$ cat config.mk
export PLATFORM = asap7
export DESIGN_NAME = uart_rx
export DESIGN_NICKNAME = d
export VERILOG_FILES = /design/src/rtl/uart_pkg.sv /design/src/rtl/uart_rx_sync.sv /design/src/rtl/uart_rx.sv
export SDC_FILE = /design/constraint.sdc
export NUM_CORES = 1
export LEC_CHECK = 0
export BUFFER_PORTS_ARGS = -buffer_cell BUFx4_ASAP7_75t_R
export CORE_MARGIN = 1
export CORE_UTILIZATION = 42
export CORNER = TC
export CTS_CLUSTER_DIAMETER = 50
export DETAILED_ROUTE_END_ITERATION = 12
export SYNTH_ARGS = -nofsm -noshare
export SYNTH_HDL_FRONTEND = slang
export SYNTH_SLANG_ARGS = --single-unit
$ cat constraint.sdc
# times in ps, capacitances in fF
create_clock -name clk -period 330 [get_ports clk]
set_input_delay 66 -clock clk [delete_from_list [all_inputs] [get_ports clk]]
set_output_delay 66 -clock clk [all_outputs]
set_load 0.5 [all_outputs]
$ cat src/rtl/uart_pkg.sv
// Shared definitions for the UART receive path.
// - rx_state_e : receiver FSM states
// - sample/tick constants for a 16x oversampled bit period
// - maj3       : 2-of-3 majority used for bit recovery
package uart_pkg;

  typedef enum logic [2:0] {
    IDLE,
    START,
    DATA,
    STOP,
    WAIT_IDLE
  } rx_state_e;

  localparam int OVERSAMPLE = 16;
  localparam int SAMPLE_A   = 7;
  localparam int SAMPLE_MID = 8;
  localparam int SAMPLE_B   = 9;
  localparam int LAST_TICK  = 15;

  function automatic logic maj3(input logic a, input logic b, input logic c);
    return (a & b) | (a & c) | (b & c);
  endfunction

endpackage

$ cat src/rtl/uart_rx_sync.sv
// Two-flop synchroniser for a single asynchronous input.
// Both flops reset to 1 so an idle-high line does not look like activity
// while reset is released.
// Ports:
//   clk   - destination clock
//   reset - asynchronous, active-low reset
//   d     - asynchronous input
//   q     - synchronised output (2 clk latency)
module uart_rx_sync (
  input  logic clk,
  input  logic reset,
  input  logic d,
  output logic q
);

  logic meta;

  // NOTE: sequential state uses non-blocking assignments so every flop
  // samples the pre-edge value of its neighbours.
  always_ff @(posedge clk or negedge reset) begin
    if (!reset) begin
      meta <= 1'b1;
      q    <= 1'b1;
    end else begin
      meta <= d;
      q    <= meta;
    end
  end

endmodule

$ cat src/rtl/uart_rx.sv
// UART receiver driven by a 16x oversample tick.
// Finds the start edge, recovers each bit by 2-of-3 majority around mid-bit,
// checks the stop bit at its midpoint and offers the word on a valid/ready
// interface.
// Ports:
//   clk        - system clock
//   reset      - asynchronous, active-low reset
//   rx_en      - oversample tick (one tick per clk with rx_en=1)
//   rx         - raw serial line, idle high, asynchronous
//   data_out   - received word, held while data_valid=1
//   data_valid - word available
//   data_ready - consumer accepts the word
//   frame_err  - one-clk pulse: stop bit sampled 0
//   overrun    - one-clk pulse: an unaccepted word was overwritten
//   busy       - receiver is not idle
module uart_rx #(
  parameter int DATA_BITS  = 8,
  parameter int OVERSAMPLE = 16
) (
  input  logic                 clk,
  input  logic                 reset,
  input  logic                 rx_en,
  input  logic                 rx,
  output logic [DATA_BITS-1:0] data_out,
  output logic                 data_valid,
  input  logic                 data_ready,
  output logic                 frame_err,
  output logic                 overrun,
  output logic                 busy
);

  import uart_pkg::*;

  localparam int TW = $clog2(OVERSAMPLE);
  localparam int BW = $clog2(DATA_BITS);

  rx_state_e            state, state_next;
  logic                 rx_s;
  logic [TW-1:0]        tick_cnt;
  logic [BW-1:0]        bit_cnt;
  logic [DATA_BITS-1:0] shreg;
  logic [2:0]           samp;
  logic                 maj_now;
  logic                 maj_bit;
  logic                 load;
  logic                 ferr;

  uart_rx_sync u_sync (
    .clk   (clk),
    .reset (reset),
    .d     (rx),
    .q     (rx_s)
  );

  // At tick 9 the third sample is the live synchronised line; by tick 15
  // all three samples are registered.
  assign maj_now = maj3(samp[0], samp[1], rx_s);
  assign maj_bit = maj3(samp[0], samp[1], samp[2]);
  assign busy    = (state != IDLE);

  always_ff @(posedge clk or negedge reset) begin
    if (!reset) state <= IDLE;
    else        state <= state_next;
  end

  // NOTE: every output of this block gets a default first so no path
  // leaves a signal unassigned and no latch is inferred.
  always_comb begin
    state_next = state;
    load       = 1'b0;
    ferr       = 1'b0;
    if (rx_en) begin
      unique case (state)
        IDLE: begin
          if (!rx_s) state_next = START;
        end
        START: begin
          if (tick_cnt == TW'(SAMPLE_B) && maj_now) state_next = IDLE;
          else if (tick_cnt == TW'(LAST_TICK))      state_next = DATA;
        end
        DATA: begin
          if (tick_cnt == TW'(LAST_TICK) && bit_cnt == BW'(DATA_BITS - 1))
            state_next = STOP;
        end
        STOP: begin
          // Decide at mid-stop so a following start bit is not missed.
          if (tick_cnt == TW'(SAMPLE_B)) begin
            if (maj_now) begin
              load       = 1'b1;
              state_next = IDLE;
            end else begin
              ferr       = 1'b1;
              state_next = WAIT_IDLE;
            end
          end
        end
        WAIT_IDLE: begin
          // Hold off until the line returns high so a break is one error.
          if (rx_s) state_next = IDLE;
        end
        default: state_next = IDLE;
      endcase
    end
  end

  always_ff @(posedge clk or negedge reset) begin
    if (!reset) begin
      tick_cnt <= '0;
      bit_cnt  <= '0;
      shreg    <= '0;
      samp     <= '0;
    end else if (rx_en) begin
      // Detection tick counts as tick 0, so entering START leaves tick_cnt=1.
      if (state_next == IDLE || state_next == WAIT_IDLE) tick_cnt <= '0;
      else                                               tick_cnt <= tick_cnt + TW'(1);

      if (tick_cnt == TW'(SAMPLE_A))   samp[0] <= rx_s;
      if (tick_cnt == TW'(SAMPLE_MID)) samp[1] <= rx_s;
      if (tick_cnt == TW'(SAMPLE_B))   samp[2] <= rx_s;

      if (tick_cnt == TW'(LAST_TICK)) begin
        if (state == START) begin
          bit_cnt <= '0;
        end else if (state == DATA) begin
          shreg   <= {maj_bit, shreg[DATA_BITS-1:1]};
          bit_cnt <= bit_cnt + BW'(1);
        end
      end
    end
  end

  // Output handshake: the clear runs every clk, independent of rx_en.
  always_ff @(posedge clk or negedge reset) begin
    if (!reset) begin
      data_out   <= '0;
      data_valid <= 1'b0;
      frame_err  <= 1'b0;
      overrun    <= 1'b0;
    end else begin
      frame_err <= ferr;
      overrun   <= load & data_valid & ~data_ready;
      if (load) begin
        data_out   <= shreg;
        data_valid <= 1'b1;
      end else if (data_valid && data_ready) begin
        data_valid <= 1'b0;
      end
    end
  end

endmodule

==> results of run 1 <==
## flip-flops by register name (all words and copies together) (netlist names)
register     count
bit_cnt          3
u_sync.meta      1
frame_err        1
data_out         8
overrun          1
state            3
tick_cnt         4
data_valid       1
u_sync.q         1
shreg            8
samp             3
## placed cells by master (no fill, tap or decap), types with 2 or more instances in the layout
cell | synthesis | routed
AND5x1 | 4 | 4
OA21x2 | 15 | 15
BUFx3 | 1 | 4
BUFx4 | 0 | 16
OAI21x1 | 3 | 3
XNOR2x2 | 3 | 3
NOR2x1 | 3 | 3
OR3x1 | 3 | 3
INVx2 | 2 | 2
AO21x1 | 7 | 7
AOI21x1 | 10 | 10
OR4x1 | 3 | 3
TIEHIx1 | 1 | 34
BUFx2 | 1 | 5
AND3x1 | 13 | 13
OA211x2 | 3 | 3
DFFASRHQNx1 | 34 | 34
BUFx10 | 0 | 2
AND2x2 | 5 | 5
NAND2x1 | 12 | 12
INVx1 | 26 | 26
AND4x1 | 3 | 3
## cells by family (layout without fill, tap and decap cells)
family	count (synthesis)	count (layout)	share of synthesized area
AO/OA/AOI/OAI	39	39	0.172
flip-flops	34	34	0.523
XOR/XNOR	3	3	0.0195
other	1	34	0.00178
adder cells (fa/ha/maj)	1	1	0.00533
AND/OR/NAND/NOR	50	50	0.192
buffers and inverters	34	56	0.0858
## critical path, cell delays in order (launching register included)
cell         delay (ps)
DFFASRHQNx1          81
INVx1                27
AND5x1               53
AND4x1               34
BUFx3                38
AND3x2               34
## worst max path at each step
stage / startpoint / end / slack, ps / cells past startpoint
2_1_floorplan: tick_cnt[0]$_DFFE_PN0P_ / bit_cnt[1]$_DFFE_PN0P_ / 55 / 6
4_1_cts: tick_cnt[3]$_DFFE_PN0P_ / overrun$_DFF_PN0_ / 45 / 5
5_1_grt: tick_cnt[3]$_DFFE_PN0P_ / overrun$_DFF_PN0_ / 35 / 5
3_3_place_gp: tick_cnt[3]$_DFFE_PN0P_ / tick_cnt[1]$_DFFE_PN0P_ / 54 / 5
3_5_place_dp: tick_cnt[3]$_DFFE_PN0P_ / tick_cnt[1]$_DFFE_PN0P_ / 50 / 5
6_report: tick_cnt[3]$_DFFE_PN0P_ / overrun$_DFF_PN0_ / 44 / 5
## through the flow
| step | hold WS (ps) | total power [mW] | worst slack, ps | util |
|---|---|---|---|---|
| 6_report | 16.7 | 0.266 | 44.4 | 0.515 |
| 5_1_grt | 14.3 | 0.275 | 35.1 | 0.515 |
| 4_1_cts | 16.0 | 0.267 | 45.3 | 0.515 |
| 3_5_place_dp | 49.0 | 0.185 | 49.9 | 0.501 |
| 3_3_place_gp | 48.6 | 0.184 | 54.0 | 0.501 |
| 2_1_floorplan | 39.3 | 0.176 | 55.3 | - |
## final cells by class
cell class	instances	area, um2
fill	305	27.9
sequential	34	12.9
tie	34	1.49
timing repair buffer	20	1.98
clock inverter	1	0.0729
clock buffer	7	0.773
inverter	28	1.25
multi-input combinational	93	9.58
tap	56	1.63
## layer usage
layer,global-route usage,part of all wire,up-vias
M2,0.134,0.41,915
M5,0.0180,0.028,0
M6,0,0,0
M4,0.0227,0.061,15
M7,0,0,-
M3,0.106,0.49,56
M1,-,-,610
## where the power goes
group	total (mW)	internal [mW]	leakage, nW	switching, mW
clock network	0.0836	0.0419	1.03	0.0417
registers	0.121	0.105	5.77	0.0163
logic	0.0616	0.0315	15.8	0.0300
==> reports/metrics.csv, run 1 <==
metric;value;unit
Max Clk Rate;3500;MHz
Leak Pwr;22.6;nW
critical path arrival;321;ps
Clock transition at path regs;35;ps
DR pass1 iterations;3;
H-tree Lvls;2;
fin nets;221;
IO Pins;17;
# placed instances;265;
first-pass GRT wire length;661;um
Post-Route Skew;5.03;ps
Pins Over Slew Limit;0;
Unique masters post-synth;28;
DRT antenna net count;0;
worst path required time;365;ps
vias in the first global route;1448;
Avg Synthesized Cell Area;0.152;um2
Post-Route WL;392;um
Worst Path Max Fanout;18;
Detail Placement HPWL;288;um
largest net degree at the start of global routing;35;
Fin Setup TNS;0;ps
sequential area share after synthesis;0.523;
Tcrit/Tclk final;0.865;
final setup vio count;0;
Tmin final;286;ps
synth warn;1;
Post-CTS Setup Bufs;0;
post-CTS sizing;0;
worst skew pair latency;53;ps
Num CTS Buffers;5;
core box area;57.6;um2
gr usage total;0.0570;
Non-Filler Instances;273;
WL M2;160;um
Die Span X;9.66;um
Final GP Congestion;0.554;
actual slew at the worst max-slew pin;91.7;ps
Setup crit start kind;register;
Final Cell Area;29.7;um2
Congestion Overflow GR;0;
Hold Violations, Final;0;
area leader, netlist;DFFASRHQNx1;
share of cells above drive strength 1;0.281;
Crit Path Class;register to register;
FF-to-FF Start;tick_cnt[3]$_DFFE_PN0P_;
dominant cells by area after synthesis;DFFASRHQNx1, OA21x2, AOI21x1;
r2r endpoint;overrun$_DFF_PN0_;
Yosys top cell area share;0.523;
FF-to-FF path depth;5;
PortBufs;16;
M3 wire len;194;um
post-synthesis instance total;162;
Vias;1596;
Synth top cells by count;DFFASRHQNx1, INVx1, OA21x2;
Cell Rows;28;
Max-Cap Viols;0;
root buf cell;BUFx2;
Synth async-reset ratio;1.00;
top-count cell post-synth;DFFASRHQNx1;
crit end category;register;
CTS hold repair buffers;0;
Layout area overhead;20.5;%
worst min-delay path class;primary input to async pin;
starting DRC count in detailed routing;49;
Die Y;9.66;um
DRC Markers;0;
full die area;93.3;um2
M4 WL;24;um
antenna cell count;0;
Main synth FF type;DFFASRHQNx1;
R2R Setup Slk;44;ps
vias per std cell;5.85;
flops & latches, synth;34;
status;finished, final reports clean;
Pwr Density;8980;nW/um2
wire per inst;1.44;um
CTS Buffer Depth;2;
area of the mapped netlist;24.6;um2
clk sinks;34;
CTS tree;built;
Max-slew headroom;0.713;
Initial Util;0.428;
Peak VDD IR;0.00197;V
unrepaired setup endpoints after global routing;false;
Cell Area, Placed;28.8;um2
No activity file was read; power rests on OpenSTA's default activity.
==> inputs of run 2 (changes only) <==
--- a/config.mk
+++ b/config.mk
@@ -6,11 +6,14 @@
 export NUM_CORES = 1
 export LEC_CHECK = 0
 export BUFFER_PORTS_ARGS = -buffer_cell BUFx4_ASAP7_75t_R
+export CELL_PAD_IN_SITES_DETAIL_PLACEMENT = 1
+export CELL_PAD_IN_SITES_GLOBAL_PLACEMENT = 1
 export CORE_MARGIN = 1
 export CORE_UTILIZATION = 42
 export CORNER = TC
 export CTS_CLUSTER_DIAMETER = 50
 export DETAILED_ROUTE_END_ITERATION = 12
+export PLACE_DENSITY_LB_ADDON = 0.1
 export SYNTH_ARGS = -nofsm -noshare
 export SYNTH_HDL_FRONTEND = slang
 export SYNTH_SLANG_ARGS = --single-unit
==> constraint.sdc (replaced) <==
# times in ps, capacitances in fF
create_clock -name clk -period 274 [get_ports clk]
set_input_delay 54.8 -clock clk [delete_from_list [all_inputs] [get_ports clk]]
set_output_delay 54.8 -clock clk [all_outputs]
set_load 0.5 [all_outputs]
==> run 2 against run 1 <==
Via count up 2.3%. Combinational power up 57%. Cell area grew 3.6%. Clock-buffer cell count up 1. Register-to-register slack got worse by 39 ps. Hold slack worse by 9.0 ps. Largest power group unchanged. Wire length increased by 11%. Clock skew shrank 0.58 ps. Worst setup slack got worse by 39 ps. Maximum frequency is 6.2% higher. Flip-flop and latch count stayed put.
==> reports/metrics.csv, run 2 (same netlist as run 1, synthesis figures left out) <==
metric;value;unit
status;finished, final reports clean;
largest net degree at the start of global routing;35;
DR pass1 iterations;2;
WL M2;177;um
Num CTS Buffers;5;
Vias;1633;
Pwr Density;10800;nW/um2
Die Y;9.66;um
DRT antenna net count;0;
worst path required time;324;ps
first-pass GRT wire length;734;um
Max-slew headroom;0.737;
vias per std cell;5.77;
PortBufs;16;
Fill cells;410;
antenna cell count;0;
Clock transition at path regs;30;ps
Crit Path Class;register to register;
final setup vio count;0;
root buf cell;BUFx2;
Congestion Overflow GR;0;
Detail Placement HPWL;315;um
Hold Violations, Final;0;
actual slew at the worst max-slew pin;84.0;ps
CTS tree;built;
Worst Path Max Fanout;5;
R2R Setup Slk;5;ps
FF-to-FF path depth;6;
share of cells above drive strength 1;0.317;
DRC Markers;0;
Post-Route Skew;4.45;ps
Layout area overhead;24.9;%
WHS Path Cells;1;
Max-Cap Viols;0;
H-tree Lvls;2;
gr usage total;0.0630;
starting DRC count in detailed routing;30;
critical path arrival;319;ps
core box area;57.6;um2
vias in the first global route;1628;
Peak VDD IR;0.00236;V
IO Pins;17;
Max Clk Rate;3720;MHz
M4 WL;33;um
Final GP Congestion;0.569;
most frequent cells in the layout;DFFASRHQNx1, TIEHIx1, INVx1;
full die area;93.3;um2
Initial Util;0.428;
DP Worst Slack;0.447;ps
largest registers;data_out x8, shreg x8, tick_cnt x4;
fin nets;231;
Tmin final;269;ps
Final WS setup;5.07;ps
CTS Buffer Depth;2;
clk sinks;34;
Die Span X;9.66;um
M3 wire len;212;um
Tcrit/Tclk final;0.981;
worst min-delay path class;primary input to register;
Cell Rows;28;
unrepaired setup endpoints after global routing;true;
Pwr Total;333;uW
Setup crit start kind;register;
wire per inst;1.54;um
Leak Pwr;24.3;nW
worst skew pair latency;51;ps
crit end category;register;
Post-Route WL;435;um
Pins Over Slew Limit;0;
run 2: through the flow:
step                      hold WS [ps]  std cells  cell area, um2   util  setup TNS (ps)
after floorplan                   28.1        195            26.1      -               0
after global placement            47.1        272            29.5  0.512               0
after detailed placement          47.9        272            29.5  0.512               0
after CTS                         6.22        282            30.5  0.530               0
after global routing              3.20        283            30.7  0.534           -1.49
final                             7.66        283            30.7  0.534               0
run 2: final timing paths:
path / from / to
worst max-delay path: tick_cnt[1]$_DFFE_PN0P_ / tick_cnt[1]$_DFFE_PN0P_
worst min-delay path: rx / u_sync.meta$_DFF_PN1_
worst max register to register: tick_cnt[1]$_DFFE_PN0P_ / tick_cnt[1]$_DFFE_PN0P_
worst min register to register: u_sync.meta$_DFF_PN1_ / u_sync.q$_DFF_PN1_
max in group asynchronous: reset / u_sync.q$_DFF_PN1_
min in group asynchronous: reset / samp[2]$_DFFE_PN0P_
run 2: worst max-delay path: stages (launching register included):
cell and delay, ps:
DFFASRHQNx1 71, BUFx3 28, OR4x1 37, AND2x2 20, OA211x2 34, OR3x1 41
OA211x2 37
run 2: area by class of cell:
cell class / instances / area, um2 / share of cell area
clock buffers: 8 / 0.816 / 0.0266
multi-input cells: 93 / 9.75 / 0.317
inverters: 28 / 1.25 / 0.0408
repair buffers: 30 / 2.92 / 0.0948
well taps: 56 / 1.63 / 0.0531
tie cells: 34 / 1.49 / 0.0484
flip-flops and latches: 34 / 12.9 / 0.419
run 2: timing repair:
item	CTS	global route
pin swaps	0	0
setup endpoints to repair	1	2
gates resized for setup	0	1
setup buffers	2	1
hold buffers	0	0
run 2: layer usage:
metal | share of wire | global-route usage | vias up
M1 | - | - | 630
M2 | 0.41 | 0.145 | 921
M3 | 0.49 | 0.121 | 67
M4 | 0.076 | 0.0240 | 15
M5 | 0.028 | 0.0199 | 0
M6 | 0 | 0 | 0
M7 | 0 | 0 | -
run 2: power breakdown:
| part | switching (mW) | internal, mW |
|---|---|---|
| Clock | 0.0476 | 0.0495 |
| Sequential | 0.0134 | 0.126 |
| Combinational | 0.0479 | 0.0486 |
| Total | 0.109 | 0.224 |
==> inputs of run 3 (changes only) <==
--- a/config.mk
+++ b/config.mk
@@ -6,12 +6,13 @@
 export NUM_CORES = 1
 export LEC_CHECK = 0
 export BUFFER_PORTS_ARGS = -buffer_cell BUFx4_ASAP7_75t_R
-export CELL_PAD_IN_SITES_DETAIL_PLACEMENT = 1
+export CELL_PAD_IN_SITES_DETAIL_PLACEMENT = 0
 export CELL_PAD_IN_SITES_GLOBAL_PLACEMENT = 1
 export CORE_MARGIN = 1
 export CORE_UTILIZATION = 42
 export CORNER = TC
 export CTS_CLUSTER_DIAMETER = 50
+export CTS_CLUSTER_SIZE = 30
 export DETAILED_ROUTE_END_ITERATION = 12
 export PLACE_DENSITY_LB_ADDON = 0.1
 export SYNTH_ARGS = -nofsm -noshare
==> run 3 against run 2 <==
Register-to-register slack barely moved. First-iteration DRC count fell by 17%. Sequential power barely moved. Clock-buffer cell count fell by 1. Cell count rose by 0.35%. Total power fell by 6.4%. Global-route usage fell by 0.39 points. Critical path depth did not move. Maximum frequency barely moved. Die area did not move. Critical endpoint unchanged. Largest power group unchanged.
==> reports/metrics.csv, run 3 (same netlist as run 1, synthesis figures left out) <==
metric;value;unit
status;finished, final reports clean;
core box area;57.6;um2
Slowest-stage cell, CP;DFFASRHQNx1;
Detail Placement HPWL;300;um
Cell Rows;28;
PortBufs;16;
Tcrit/Tclk final;0.981;
Final GP Congestion;0.569;
Clock transition at path regs;30;ps
DRT antenna net count;0;
worst path required time;323;ps
Max-Cap Viols;0;
Vias;1597;
DR pass1 iterations;2;
root buf cell;BUFx2;
Congestion Overflow GR;0;
Fin Setup TNS;0;ps
Final WS setup;5.11;ps
vias in the first global route;1531;
share of cells above drive strength 1;0.320;
worst min-delay path class;primary input to register;
first-pass GRT wire length;687;um
vias per std cell;5.62;
Post-Route Skew;5.24;ps
Core Util, Final;0.532;
largest registers;data_out x8, shreg x8, tick_cnt x4;
Peak VDD IR;0.00207;V
Max-slew headroom;0.741;
Post-Route WL;405;um
fin nets;232;
Seq. cell area;12.9;um2
Cell Area, Placed;29.5;um2
critical path, cell by cell;BUFx3, OR4x1, AND2x2, OA211x2, OR3x1, OA211x2;
Pwr Total;312;uW
Final Cell Area;30.6;um2
Hold Slack;8.25;ps
Worst Path Max Fanout;5;
crit-path max cell delay;69;ps
Pwr Density;10200;nW/um2
Die Span X;9.66;um
gr usage total;0.0591;
Die Y;9.66;um
DP Worst Slack;2.08;ps
Most common cell on crit path;OA211x2;
Layout area overhead;24.3;%
Leak Pwr;24.1;nW
Initial Util;0.428;
most frequent cells in the layout;DFFASRHQNx1, TIEHIx1, INVx1;
Pins Over Slew Limit;0;
M4 WL;24;um
Fill cells;317;
M3 wire len;193;um
CTS tree;built;
Hold Violations, Final;0;
IO Pins;17;
crit end category;register;
actual slew at the worst max-slew pin;82.9;ps
largest net degree at the start of global routing;35;
Setup crit start kind;register;
starting DRC count in detailed routing;25;
CTS Buffer Depth;2;
full die area;93.3;um2
DRC Markers;0;
WL M2;172;um
Max Clk Rate;3720;MHz
antenna cell count;0;
worst skew pair latency;51;ps
area of the multi-input gates;9.75;um2
unrepaired setup endpoints after global routing;false;
critical path arrival;318;ps
R2R Setup Slk;5;ps
Num CTS Buffers;5;
clk sinks;34;
H-tree Lvls;2;
CTS hold repair buffers;0;
wire per inst;1.43;um
Crit Path Class;register to register;
Non-Filler Instances;284;
Tmin final;269;ps
# placed instances;272;
final setup vio count;0;
[run 3: changes by cell type in the layout (fill, tap and decap cells not counted)]
cell	previous run	this run
BUFx10	1	0
BUFx2	6	7
INVx3	0	1
BUFx8	1	0
BUFx3	13	14
[run 3: worst max-delay path: cells and delay by family, from the launching register on]
kind | cells | cell delay [ps]
AO/OA/AOI/OAI | 2 | 71
buffers and inverters | 1 | 27
flip-flops | 1 | 69
AND/OR/NAND/NOR | 3 | 100
[run 3: worst paths after layout]
kind	from	cells past startpoint	end
min in group asynchronous	reset	1	data_out[7]$_DFFE_PN0P_
min	rx	1	u_sync.meta$_DFF_PN1_
max	tick_cnt[1]$_DFFE_PN0P_	6	tick_cnt[1]$_DFFE_PN0P_
max in group asynchronous	reset	1	u_sync.q$_DFF_PN1_
max reg2reg	tick_cnt[1]$_DFFE_PN0P_	6	tick_cnt[1]$_DFFE_PN0P_
min reg2reg	u_sync.meta$_DFF_PN1_	1	u_sync.q$_DFF_PN1_
[run 3: final cells by class]
cell class / count / area share
Sequential cell: 34 / 0.421
Tap cell: 56 / 0.0534
Tie cell: 34 / 0.0486
Timing Repair Buffer: 31 / 0.0981
Multi-Input combinational cell: 93 / 0.319
Clock inverter: 1 / 0.00238
Inverter: 28 / 0.0410
Clock buffer: 7 / 0.0167
[run 3: per-layer routing]
| metal | GRT usage | part of all wire |
|---|---|---|
| M6 | 0 | 0 |
| M7 | 0 | 0 |
| M4 | 0.0222 | 0.059 |
| M5 | 0.0222 | 0.037 |
| M2 | 0.139 | 0.42 |
| M3 | 0.108 | 0.48 |
[run 3: report_power, final]
part | internal, mW | switching, mW
Combinational | 0.0509 | 0.0470
Sequential | 0.126 | 0.0132
Clock | 0.0272 | 0.0473
[run 3: repair_timing]
item	in CTS	in global routing
setup buffers	3	1
pin swaps	0	0
resized for setup	0	1
endpoints found under the setup margin	1	1
